===== src/rtl/bsg_mul_sched_pkg.sv =====
// Shared types and width helpers for the round-robin multiplier scheduler.
package bsg_mul_sched_pkg;

    typedef enum logic [1:0] {
        eIDLE  = 2'd0,
        eISSUE = 2'd1,
        eWAIT  = 2'd2,
        eRESP  = 2'd3
    } state_e;

    localparam int unsigned StateWidth = 2;

    // Matches BSG_SAFE_CLOG2: a single requester still needs a 1-bit tag.
    function automatic int unsigned safe_clog2(input int unsigned n);
        return (n <= 1) ? 1 : $clog2(n);
    endfunction

    function automatic int unsigned output_size(input int unsigned width,
                                                input int unsigned full_sized);
        return (full_sized != 0) ? 2 * width : width;
    endfunction

endpackage


===== src/rtl/bsg_mul_sched_rr_arb.sv =====
// Combinational round-robin arbiter: search starts one past the last grant and wraps.
module bsg_mul_sched_rr_arb
    import bsg_mul_sched_pkg::*;
#(
    parameter  int unsigned num_req_p    = 4,
    localparam int unsigned tag_width_lp = safe_clog2(num_req_p)
) (
    input  logic [num_req_p-1:0]    v_i,
    input  logic [tag_width_lp-1:0] last_grant_i,
    input  logic                    en_i,
    output logic [num_req_p-1:0]    grant_o,
    output logic [tag_width_lp-1:0] grant_idx_o,
    output logic                    grant_v_o
);

    logic [tag_width_lp-1:0] idx;

    always_comb begin
        grant_o     = '0;
        grant_idx_o = '0;
        grant_v_o   = 1'b0;
        idx         = '0;
        for (int unsigned off = 1; off <= num_req_p; off++) begin
            idx = tag_width_lp'((32'(last_grant_i) + off) % num_req_p);
            if (en_i && !grant_v_o && v_i[idx]) begin
                grant_v_o    = 1'b1;
                grant_o[idx] = 1'b1;
                grant_idx_o  = idx;
            end
        end
    end

endmodule


===== src/rtl/bsg_mul_iterative_rr_sched.sv =====
// Shares one iterative multiplier among num_req_p requesters, one multiply in flight at a time.
// Optional BSG_MUL_SCHED_ZERO_BYPASS_EN answers zero-operand requests without the multiplier.
module bsg_mul_iterative_rr_sched
    import bsg_mul_sched_pkg::*;
#(
    parameter  int unsigned width_p        = 32,
    parameter  int unsigned num_req_p      = 4,
    parameter  int unsigned full_sized_p   = 1,
    localparam int unsigned output_size_lp = output_size(width_p, full_sized_p),
    localparam int unsigned tag_width_lp   = safe_clog2(num_req_p)
) (
    input  logic                                clk_i,
    input  logic                                reset_n_i,
    input  logic [num_req_p-1:0]                v_i,
    output logic [num_req_p-1:0]                ready_o,
    input  logic [num_req_p-1:0][width_p-1:0]   opA_i,
    input  logic [num_req_p-1:0]                opA_is_signed_i,
    input  logic [num_req_p-1:0][width_p-1:0]   opB_i,
    input  logic [num_req_p-1:0]                opB_is_signed_i,
    output logic [num_req_p-1:0]                v_o,
    output logic [output_size_lp-1:0]           result_o,
    input  logic [num_req_p-1:0]                yumi_i,
    output logic                                mul_v_o,
    input  logic                                mul_ready_i,
    output logic [width_p-1:0]                  mul_opA_o,
    output logic [width_p-1:0]                  mul_opB_o,
    output logic                                mul_opA_is_signed_o,
    output logic                                mul_opB_is_signed_o,
    input  logic [output_size_lp-1:0]           mul_result_i,
    input  logic                                mul_v_i,
    output logic                                mul_yumi_o
);

    localparam logic [tag_width_lp-1:0] LastGrantInit = tag_width_lp'(num_req_p - 1);

    state_e                    state_q, state_d;
    logic [tag_width_lp-1:0]   last_grant_q, last_grant_d;
    logic [tag_width_lp-1:0]   tag_q, tag_d;
    logic [width_p-1:0]        opA_q, opA_d;
    logic [width_p-1:0]        opB_q, opB_d;
    logic                      opA_signed_q, opA_signed_d;
    logic                      opB_signed_q, opB_signed_d;
    logic [output_size_lp-1:0] result_q, result_d;

    logic [num_req_p-1:0]      arb_grant;
    logic [tag_width_lp-1:0]   arb_idx;
    logic                      arb_v;
    logic [width_p-1:0]        sel_opA;
    logic [width_p-1:0]        sel_opB;

    // Gating with reset keeps ready_o low while reset is held, even with v_i asserted.
    bsg_mul_sched_rr_arb #(
        .num_req_p (num_req_p)
    ) u_arb (
        .v_i          (v_i),
        .last_grant_i (last_grant_q),
        .en_i         ((state_q == eIDLE) && reset_n_i),
        .grant_o      (arb_grant),
        .grant_idx_o  (arb_idx),
        .grant_v_o    (arb_v)
    );

    assign sel_opA = opA_i[arb_idx];
    assign sel_opB = opB_i[arb_idx];

    always_comb begin
        state_d      = state_q;
        last_grant_d = last_grant_q;
        tag_d        = tag_q;
        opA_d        = opA_q;
        opB_d        = opB_q;
        opA_signed_d = opA_signed_q;
        opB_signed_d = opB_signed_q;
        result_d     = result_q;
        unique case (state_q)
            eIDLE: begin
                if (arb_v) begin
                    opA_d        = sel_opA;
                    opB_d        = sel_opB;
                    opA_signed_d = opA_is_signed_i[arb_idx];
                    opB_signed_d = opB_is_signed_i[arb_idx];
                    tag_d        = arb_idx;
                    last_grant_d = arb_idx;
                    state_d      = eISSUE;
`ifdef BSG_MUL_SCHED_ZERO_BYPASS_EN
                    if ((sel_opA == '0) || (sel_opB == '0)) begin
                        result_d = '0;
                        state_d  = eRESP;
                    end
`endif
                end
            end
            eISSUE: begin
                if (mul_ready_i) begin
                    state_d = eWAIT;
                end
            end
            eWAIT: begin
                if (mul_v_i) begin
                    result_d = mul_result_i;
                    state_d  = eRESP;
                end
            end
            eRESP: begin
                if (yumi_i[tag_q]) begin
                    state_d = eIDLE;
                end
            end
            default: state_d = eIDLE;
        endcase
    end

    always_ff @(posedge clk_i or negedge reset_n_i) begin
        if (!reset_n_i) begin
            state_q      <= eIDLE;
            last_grant_q <= LastGrantInit;
            tag_q        <= '0;
            opA_q        <= '0;
            opB_q        <= '0;
            opA_signed_q <= 1'b0;
            opB_signed_q <= 1'b0;
            result_q     <= '0;
        end else begin
            state_q      <= state_d;
            last_grant_q <= last_grant_d;
            tag_q        <= tag_d;
            opA_q        <= opA_d;
            opB_q        <= opB_d;
            opA_signed_q <= opA_signed_d;
            opB_signed_q <= opB_signed_d;
            result_q     <= result_d;
        end
    end

    always_comb begin
        v_o = '0;
        if (state_q == eRESP) begin
            v_o[tag_q] = 1'b1;
        end
    end

    assign ready_o             = arb_grant;
    assign result_o            = result_q;
    assign mul_v_o             = (state_q == eISSUE);
    assign mul_yumi_o          = (state_q == eWAIT) && mul_v_i;
    assign mul_opA_o           = opA_q;
    assign mul_opB_o           = opB_q;
    assign mul_opA_is_signed_o = opA_signed_q;
    assign mul_opB_is_signed_o = opB_signed_q;

endmodule


===== config.mk =====
export PLATFORM = asap7
export DESIGN_NAME = bsg_mul_iterative_rr_sched
export DESIGN_NICKNAME = d
export VERILOG_FILES = /design/src/rtl/bsg_mul_sched_pkg.sv /design/src/rtl/bsg_mul_sched_rr_arb.sv /design/src/rtl/bsg_mul_iterative_rr_sched.sv
export SDC_FILE = /design/constraint.sdc
export NUM_CORES = 1
export LEC_CHECK = 0
export BUFFER_PORTS_ARGS = -buffer_cell BUFx3_ASAP7_75t_R
export CAP_MARGIN = 20
export CORE_UTILIZATION = 45
export CORNER = BC
export CTS_BUF_LIST = BUFx8_ASAP7_75t_R
export CTS_CLUSTER_SIZE = 28
export DETAILED_ROUTE_END_ITERATION = 8
export HOLD_SLACK_MARGIN = 8.0
export PLACE_DENSITY = 0.86
export SLEW_MARGIN = 15
export SYNTH_ARGS = -nofsm -noshare
export SYNTH_HDL_FRONTEND = slang
export SYNTH_SLANG_ARGS = --single-unit

===== constraint.sdc =====
# times in ps, capacitances in fF
create_clock -name clk_i -period 330 [get_ports clk_i]
set_input_delay 33 -clock clk_i [delete_from_list [all_inputs] [get_ports clk_i]]
set_output_delay 33 -clock clk_i [all_outputs]
set_load 5 [all_outputs]

==> reports/metrics.yaml, run 1 <==
critical_path:
  required_ps: 297
  critPathMaxFanout: 13
  worstSetupPathType: "reg2out"
  crit_arrival_ps: 290
  start_kind: "flop"
  endpoint_kind: "output pin"
  path_buf_inv: 3
  path_cells: "BUFx10 > INVx5 > AO211x2 > OA211x2 > NOR3x2 > AND2x2 > OA21x2 > AO21x1 > BUFx3"
  crit_family: "compound AO/OA/AOI/OAI gates"
  cpPeakStageDelay_ps: 50
  cpMaxStageDelayCell: "DFFASRHQNx1"
drt:
  routed_wirelength_mm: 4.80
  drt_iter0_drc: 442
  viasPerCell: 7.36
  drtPass1Iterations: 4
  wl_per_cell_um: 2.59
  vias: 13641
  drc: 0
  ant_nets: 0
sta:
  setup_violations: 0
  finalCritPeriodShare_pct: 97.8
  finClkSkew_ps: 3.76
  maxSlewViolCount: 0
  relSlewSlack_pct: 28.9
  finalCriticalPeriod_ps: 323
  setup_ws_ps: 7.38
  finalHoldViolations: 0
  final.setup.tns_ps: 0
  fmax_ghz: 3.10
  whs_ps: 9.53
  max_slew.worst_pin.slew_ps: 228
die:
  die_h_um: 20.2
  start_util_pct: 45.5
  rows: 67
  die_x_um: 20.2
  ios: 480
  die_area_sq_um: 410
  core_area_sq_um: 329
cts:
  clkTransAtPathRegs_ps: 15
  cts_tree: "done"
  root_buffer: "BUFx8"
  cts_buffers: 17
  cts.sinks: 136
  clk-insertion-delay-late_ps: 48
  clk_path_buf_depth: 2
  ctsHtreeMaxLevel: 4
flow_run:
  max_cap_viol_count: 0
pwr:
  p_per_area_nw_per_um2: 26600
  irDropWorstVdd_v: 0.00704
  leakage_nw: 110
  finalPower_w: 0.00566
yosys:
  ys_ff_latch: 136
  synthCells: 1015
  synth_area_sq_um: 150
  synth-seq-area-share_pct: 34.4
  yosysUniqueCellTypes: 34
  syn_avg_cell_area_sq_um: 0.148
  yosysWarnings: 1
grt:
  grt_max_degree: 94
  grt_pass1_vias: 12987
  grt_usage_pct: 13.7
  grt_pass1_wl_mm: 7.05
  grt-ovfl-total: 0
min_path:
  min_path_type: "in2async"
outcome:
  status: "finished clean"
layout:
  stdcell_count: 1854
  layout-drive-gt1-share_pct: 53.8
  fin_nets: 2047
  area_growth_pct: 41.8
  n_antenna_cell: 0
place:
  place_congestion: 0.609
  post-dp-hpwl_mm: 3.45
  numPortBuffers: 479
  dp_slack_ps: 18.2
  dp_cells: 1686
==> sequential cells by signal, summed over array words and instances, names as in the netlist <==
register             flops
tag_q                    2
result_o                64
mul_opA_o               32
mul_opB_is_signed_o      1
last_grant_q             2
mul_opB_o               32
mul_opA_is_signed_o      1
state_q                  2
==> layout make-up <==
cell class / instances / area [sq um]
fill: 1473 / 117
multi-input combinational: 617 / 82.3
timing repair buffer: 655 / 57.2
sequential: 136 / 51.6
inverter: 144 / 6.40
tie: 136 / 5.95
tap: 134 / 3.91
clock buffer: 18 / 3.15
clock inverter: 14 / 2.03
==> timing repair <==
item | in CTS | in global routing
cloned | 0 | 1
setup endpoints to repair | 4 | 37
pin swaps | 1 | 13
endpoints found under the hold margin | 83 | 0
gates resized for setup | 1 | 5
setup buffers | 3 | 5
hold buffers | 127 | 0
==> through the flow <==
step / util [%] / cell area, sq um
4_1_cts: 64.3 / 212
3_3_place_gp: 59.9 / 197
3_5_place_dp: 59.9 / 197
2_1_floorplan: - / 156
5_1_grt: 64.5 / 212
6_report: 64.5 / 212
==> cell usage in the layout (no fill, tap or decap), types with 2 or more instances in the layout <==
cell type,netlist,layout
BUFx3,8,509
INVx1,140,140
DFFASRHQNx1,136,136
TIEHIx1,1,136
OA31x2,133,133
BUFx2,92,127
NAND2x1,77,77
OA211x2,73,73
AO21x1,73,72
AO221x1,67,67
NOR2x1,66,66
AO22x1,66,66
BUFx8,0,18
BUFx6f,10,15
OAI21x1,9,9
OA21x2,9,9
AND3x1,9,8
AND2x2,7,7
INVx5,0,7
OR3x1,6,6
INVx2,4,3
AOI211x1,3,3
OR4x1,3,3
INVx3,0,3
OR2x2,2,2
AO32x1,2,2
OA221x2,2,2
AOI22x1,2,2
INVx4,0,2
CKINVDCx6p67,0,2
BUFx24,0,2
==> cell families after synthesis <==
kind of cell / Yosys count / share of synthesized area [%]
AND/OR/NAND/NOR: 174 / 10.4
XOR/XNOR: 1 / 0.107
flip-flops: 136 / 34.4
buffers and inverters: 261 / 10.7
AO/OA/AOI/OAI: 442 / 44.4
other: 1 / 0.0292
==> where the power goes <==
group | switching, W | internal [W] | total, W
sequential | 0.000267 | 0.00111 | 0.00137
clock | 0.000296 | 0.000278 | 0.000574
combinational | 0.00194 | 0.00178 | 0.00371
total | 0.00250 | 0.00316 | 0.00566
==> path summary, 6_finish.rpt <==
check	from	end	slack [ps]	depth (start not counted)
worst max register to register	last_grant_q[0]$_DFFE_PN1P_	mul_opA_o[0]$_DFFE_PN0P_	9	9
min in group clk_i	mul_result_i[41]	result_o[41]$_DFFE_PN0P_	11	3
worst max-delay path	last_grant_q[0]$_DFFE_PN1P_	ready_o[3]	7	9
max in group asynchronous	reset_n_i	last_grant_q[0]$_DFFE_PN1P_	186	4
worst min-delay path	reset_n_i	state_q[1]$_DFFE_PN0P_	10	3
worst min register to register	last_grant_q[1]$_DFFE_PN1P_	last_grant_q[1]$_DFFE_PN1P_	47	1
==> worst min-delay path, stage by stage <==
cell and delay (ps):
BUFx2 10, BUFx3 15, BUFx2 19
==> routing by layer <==
| layer | global-route usage, % | wire length, um |
|---|---|---|
| M2 | 26.6 | 1350 |
| M3 | 26.8 | 2250 |
| M4 | 8.04 | 871 |
| M5 | 5.97 | 329 |
| M6 | 0 | 0 |
| M7 | 0 | 0 |
==> cell usage after synthesis <==
library cell  number  area (sq um)
AND4x1             1         0.102
OA211x2           73          8.51
OR3x2              1         0.102
AO221x1           67          9.77
BUFx2             92          6.71
OA31x2           133          29.1
BUFx6f            10          1.46
AOI211x1           3         0.525
OA221x2            2         0.467
OAI21x1            9          1.05
AOI21x1            1         0.117
INVx2              4         0.233
NAND2x1           77          6.74
AO31x2             1         0.233
NOR2x1            66          5.77
OR3x1              6         0.525
AO21x1            73          6.39
OR2x2              2         0.175
TIEHIx1            1        0.0437
XOR2x2             1         0.160
AO211x2            1         0.233
OA21x2             9         0.919
AND2x4             1         0.146
OR4x1              3         0.306
NOR3x2             1         0.292
INVx1            140          6.12
AND3x1             9         0.787
AND2x2             7         0.612
BUFx4f             7         0.816
DFFASRHQNx1      136          51.6
AOI22x1            2         0.292
AO22x1            66          8.66
BUFx3              8         0.700
AO32x1             2         0.233
Power figures use the tool's default switching activity.
==> run 2, diff against run 1 <==
- ABC_AREA: default -> 1
- CAP_MARGIN: 20 -> default
==> reports/metrics.yaml, run 2 <==
die:
  rows: 67  # unchanged
  die_h_um: 20.3  # +0.19%
  die_x_um: 20.3  # +0.19%
  ios: 480  # unchanged
  start_util_pct: 45.6  # +0.055 points
  core_area_sq_um: 330  # +0.30%
  die_area_sq_um: 411  # +0.38%
sta:
  final.setup.tns_ps: -2382  # -2382 ps
  whs_ps: 9.01  # -0.520 ps
  fmax_ghz: 2.50  # -19%
  maxSlewViolCount: 14  # +14
  finalCriticalPeriod_ps: 399  # +76.8 ps
  finClkSkew_ps: 3.82  # +0.0591 ps
  setup_violations: 57  # +57
  max_slew.worst_pin.slew_ps: 331  # +103 ps
  finalCritPeriodShare_pct: 121  # +23 points
  setup_ws_ps: -69.4  # -76.8 ps
  finalHoldViolations: 0  # unchanged
  relSlewSlack_pct: -3.29  # -32 points
  rsz0062_at_grt: "true"
pwr:
  clock_power_share_pct: 7.9  # -2.2 points
  finalPower_w: 0.00734  # +30%
  p_sw_w: 0.00362  # +45%
  comb_power_share_pct: 76.2  # +11 points
  irDropWorstVdd_v: 0.0119  # +69%
  sw_frac_of_total_pct: 49.3  # +5.2 points
  pwr-share-seq_pct: 15.8  # -8.5 points
  p_int_w: 0.00372  # +18%
  p_per_area_nw_per_um2: 31700  # +19%
  leakage_nw: 127  # +15%
yosys:
  syn_avg_cell_area_sq_um: 0.114  # -23%
  synthArstFlopShare_pct: 100  # unchanged
  ys.flop_type: "DFFASRHQNx1"
  synth.most_common_cell: "INVx1"
  ys_top_cells_by_area: "DFFASRHQNx1 (34%), OAI21x1 (21%), INVx1 (10%)"
  synth_top_area_cell: "DFFASRHQNx1"
  synth.top_cells.by_count: "INVx1 (343), OAI21x1 (271), DFFASRHQNx1 (136)"
  synthCells: 1324  # +30%
  yosysUniqueCellTypes: 25  # -26%
  synth-seq-area-share_pct: 34.3  # -0.14 points
  synth_top_area_share_pct: 34.3  # -0.14 points
  ys_ff_latch: 136  # unchanged
  synth_area_sq_um: 150  # +0.42%
  yosysWarnings: 1  # unchanged
cts:
  cts_buffers: 17  # unchanged
  clkTransAtPathRegs_ps: 16  # about the same
  ctsHtreeMaxLevel: 4  # unchanged
  root_buffer: "BUFx8"
  cts.sinks: 136  # unchanged
  clk_path_buf_depth: 2  # unchanged
  clk-insertion-delay-late_ps: 50  # +2 ps
  cts_tree: "done"
outcome:
  violations: "slew limit, setup timing"
  status: "finished, violations left"
place:
  dp_cells: 2018  # +20%
  post-dp-hpwl_mm: 3.52  # +2.2%
  place_congestion: 0.601  # -1.4%
  numPortBuffers: 479  # unchanged
  dp_slack_ps: 3.14  # -15.1 ps
drt:
  wl_m3_mm: 2.59  # +15%
  vias: 15491  # +14%
  ant_nets: 0  # unchanged
  drc: 0  # unchanged
  routed_wirelength_mm: 5.30  # +10%
  dr_wl_m4_um: 967  # +11%
  drtPass1Iterations: 5  # +1
  drt_iter0_drc: 347  # -21%
  wl_m2_mm: 1.42  # +5.4%
  viasPerCell: 6.58  # -11%
  wl_per_cell_um: 2.25  # -13%
layout:
  final_common_cell: "BUFx3"
  final.fill_count: 1275  # -13%
  mostFrequentLayoutCells: "BUFx3 (534), INVx1 (343), OAI21x1 (271), BUFx2 (245)"
  area_growth_pct: 53.7
  n_antenna_cell: 0  # unchanged
  largest_reg_flops: 64  # unchanged
  regArea_sq_um: 51.6  # unchanged
  multiInputGateArea_sq_um: 76.9  # -6.6%
  stdcell_count: 2353  # +27%
  layout-drive-gt1-share_pct: 42.0  # -12 points
  fin_nets: 2546  # +24%
grt:
  grt-ovfl-total: 0  # unchanged
  grt_max_degree: 72  # -23%
  grt_usage_pct: 14.7  # +0.99 points
  grt_pass1_wl_mm: 7.61  # +7.9%
  grt_pass1_vias: 14737  # +13%
min_path:
  holdPathStages: 4
  min_path_type: "in2reg"
critical_path:
  r2r_cells: 13  # +4
  crit_arrival_ps: 444  # +155 ps
  critPathMaxFanout: 71  # +58
  endpoint_kind: "flop"
  worstSetupPathType: "reg2reg"
  start_kind: "flop"
  required_ps: 375  # +78 ps
flow_run:
  max_cap_viol_count: 0  # unchanged
==> run 2: cell types whose count changed in the layout (fill, tap and decap cells not counted), moves of 70 or more <==
cell / delta
OAI21x1: +262
OA31x2: -133
AOI21x1: +70
BUFx2: +118
OA211x2: -73
AND3x1: +82
INVx1: +203
==> run 2: kinds of logic (layout without fill, tap and decap cells) <==
kind of cell / count (synthesis) / after routing / synth area share [%]
other cells: 1 / 136 / 0.0291
flops: 136 / 136 / 34.3
compound gates: 412 / 412 / 30.7
xor+xnor: 2 / 2 / 0.223
simple gates: 336 / 338 / 19.8
buf+inv: 437 / 1195 / 15.0
==> run 2: critical path, stage by stage (launching register included) <==
cell and delay (ps):
DFFASRHQNx1 45, BUFx6f 20, INVx5 10, NAND2x1 8, NAND2x1 16, OAI21x1 10
NOR2x1 18, NOR3x1 19, BUFx3 21, AND2x2 22, BUFx24 23, NAND2x1 48
OAI21x1 14, BUFx2 16
==> run 2: path summary, 6_finish.rpt <==
path	slack [ps]	from	to
hold / removal	9	opB_i[37]	mul_opB_o[5]$_DFFE_PN0P_
max in group asynchronous	200	reset_n_i	tag_q[0]$_DFFE_PN0P_
hold reg to reg	49	result_o[4]$_DFFE_PN0P_	result_o[4]$_DFFE_PN0P_
min in group asynchronous	19	reset_n_i	last_grant_q[0]$_DFFE_PN1P_
setup / recovery	-69	last_grant_q[0]$_DFFE_PN1P_	mul_opA_o[16]$_DFFE_PN0P_
setup reg to reg	-69	last_grant_q[0]$_DFFE_PN1P_	mul_opA_o[16]$_DFFE_PN0P_
==> run 2: metrics by stage <==
| step | cell area, sq um | utilization [%] |
|---|---|---|
| detailed placement | 200 | 60.5 |
| global placement | 200 | 60.5 |
| global route | 231 | 70.0 |
| CTS | 224 | 67.8 |
| finish | 231 | 70.0 |
| floorplan | 156 | - |
==> run 2: power by group through the flow <==
stage	registers, W	logic [W]	clock network [W]
6_report	0.00116	0.00560	0.000581
5_1_grt	0.00117	0.00576	0.000602
4_1_cts	0.00116	0.00506	0.000582
3_5_place_dp	0.00118	0.00462	0
3_3_place_gp	0.00118	0.00456	0
2_1_floorplan	0.00116	0.00365	0
==> run 2: area by class of cell <==
cell class / count / area share [%]
tap: 134 / 1.69
sequential: 136 / 22.3
multi-input combinational: 752 / 33.3
inverter: 347 / 6.62
timing repair buffer: 816 / 31.0
clock buffer: 17 / 1.29
clock inverter: 15 / 1.24
tie: 136 / 2.57
==> run 2: what timing repair did <==
item                                    4_1_cts  5_1_grt
hold buffers                                246        3
pin swaps                                     0       16
hold endpoints to repair                    151        4
endpoints found under the setup margin        6       67
cloned                                        0       11
gates resized for setup                       0       42
setup buffers                                 2       43
==> run 2: per-layer routing <==
layer / global-route usage, % / vias up / share of wire (%)
M1: - / 5693 / -
M2: 29.4 / 7869 / 27
M3: 30.3 / 1633 / 49
M4: 6.84 / 290 / 18
M5: 5.18 / 4 / 6.1
M6: 0 / 2 / 0.038
M7: 0 / - / 0
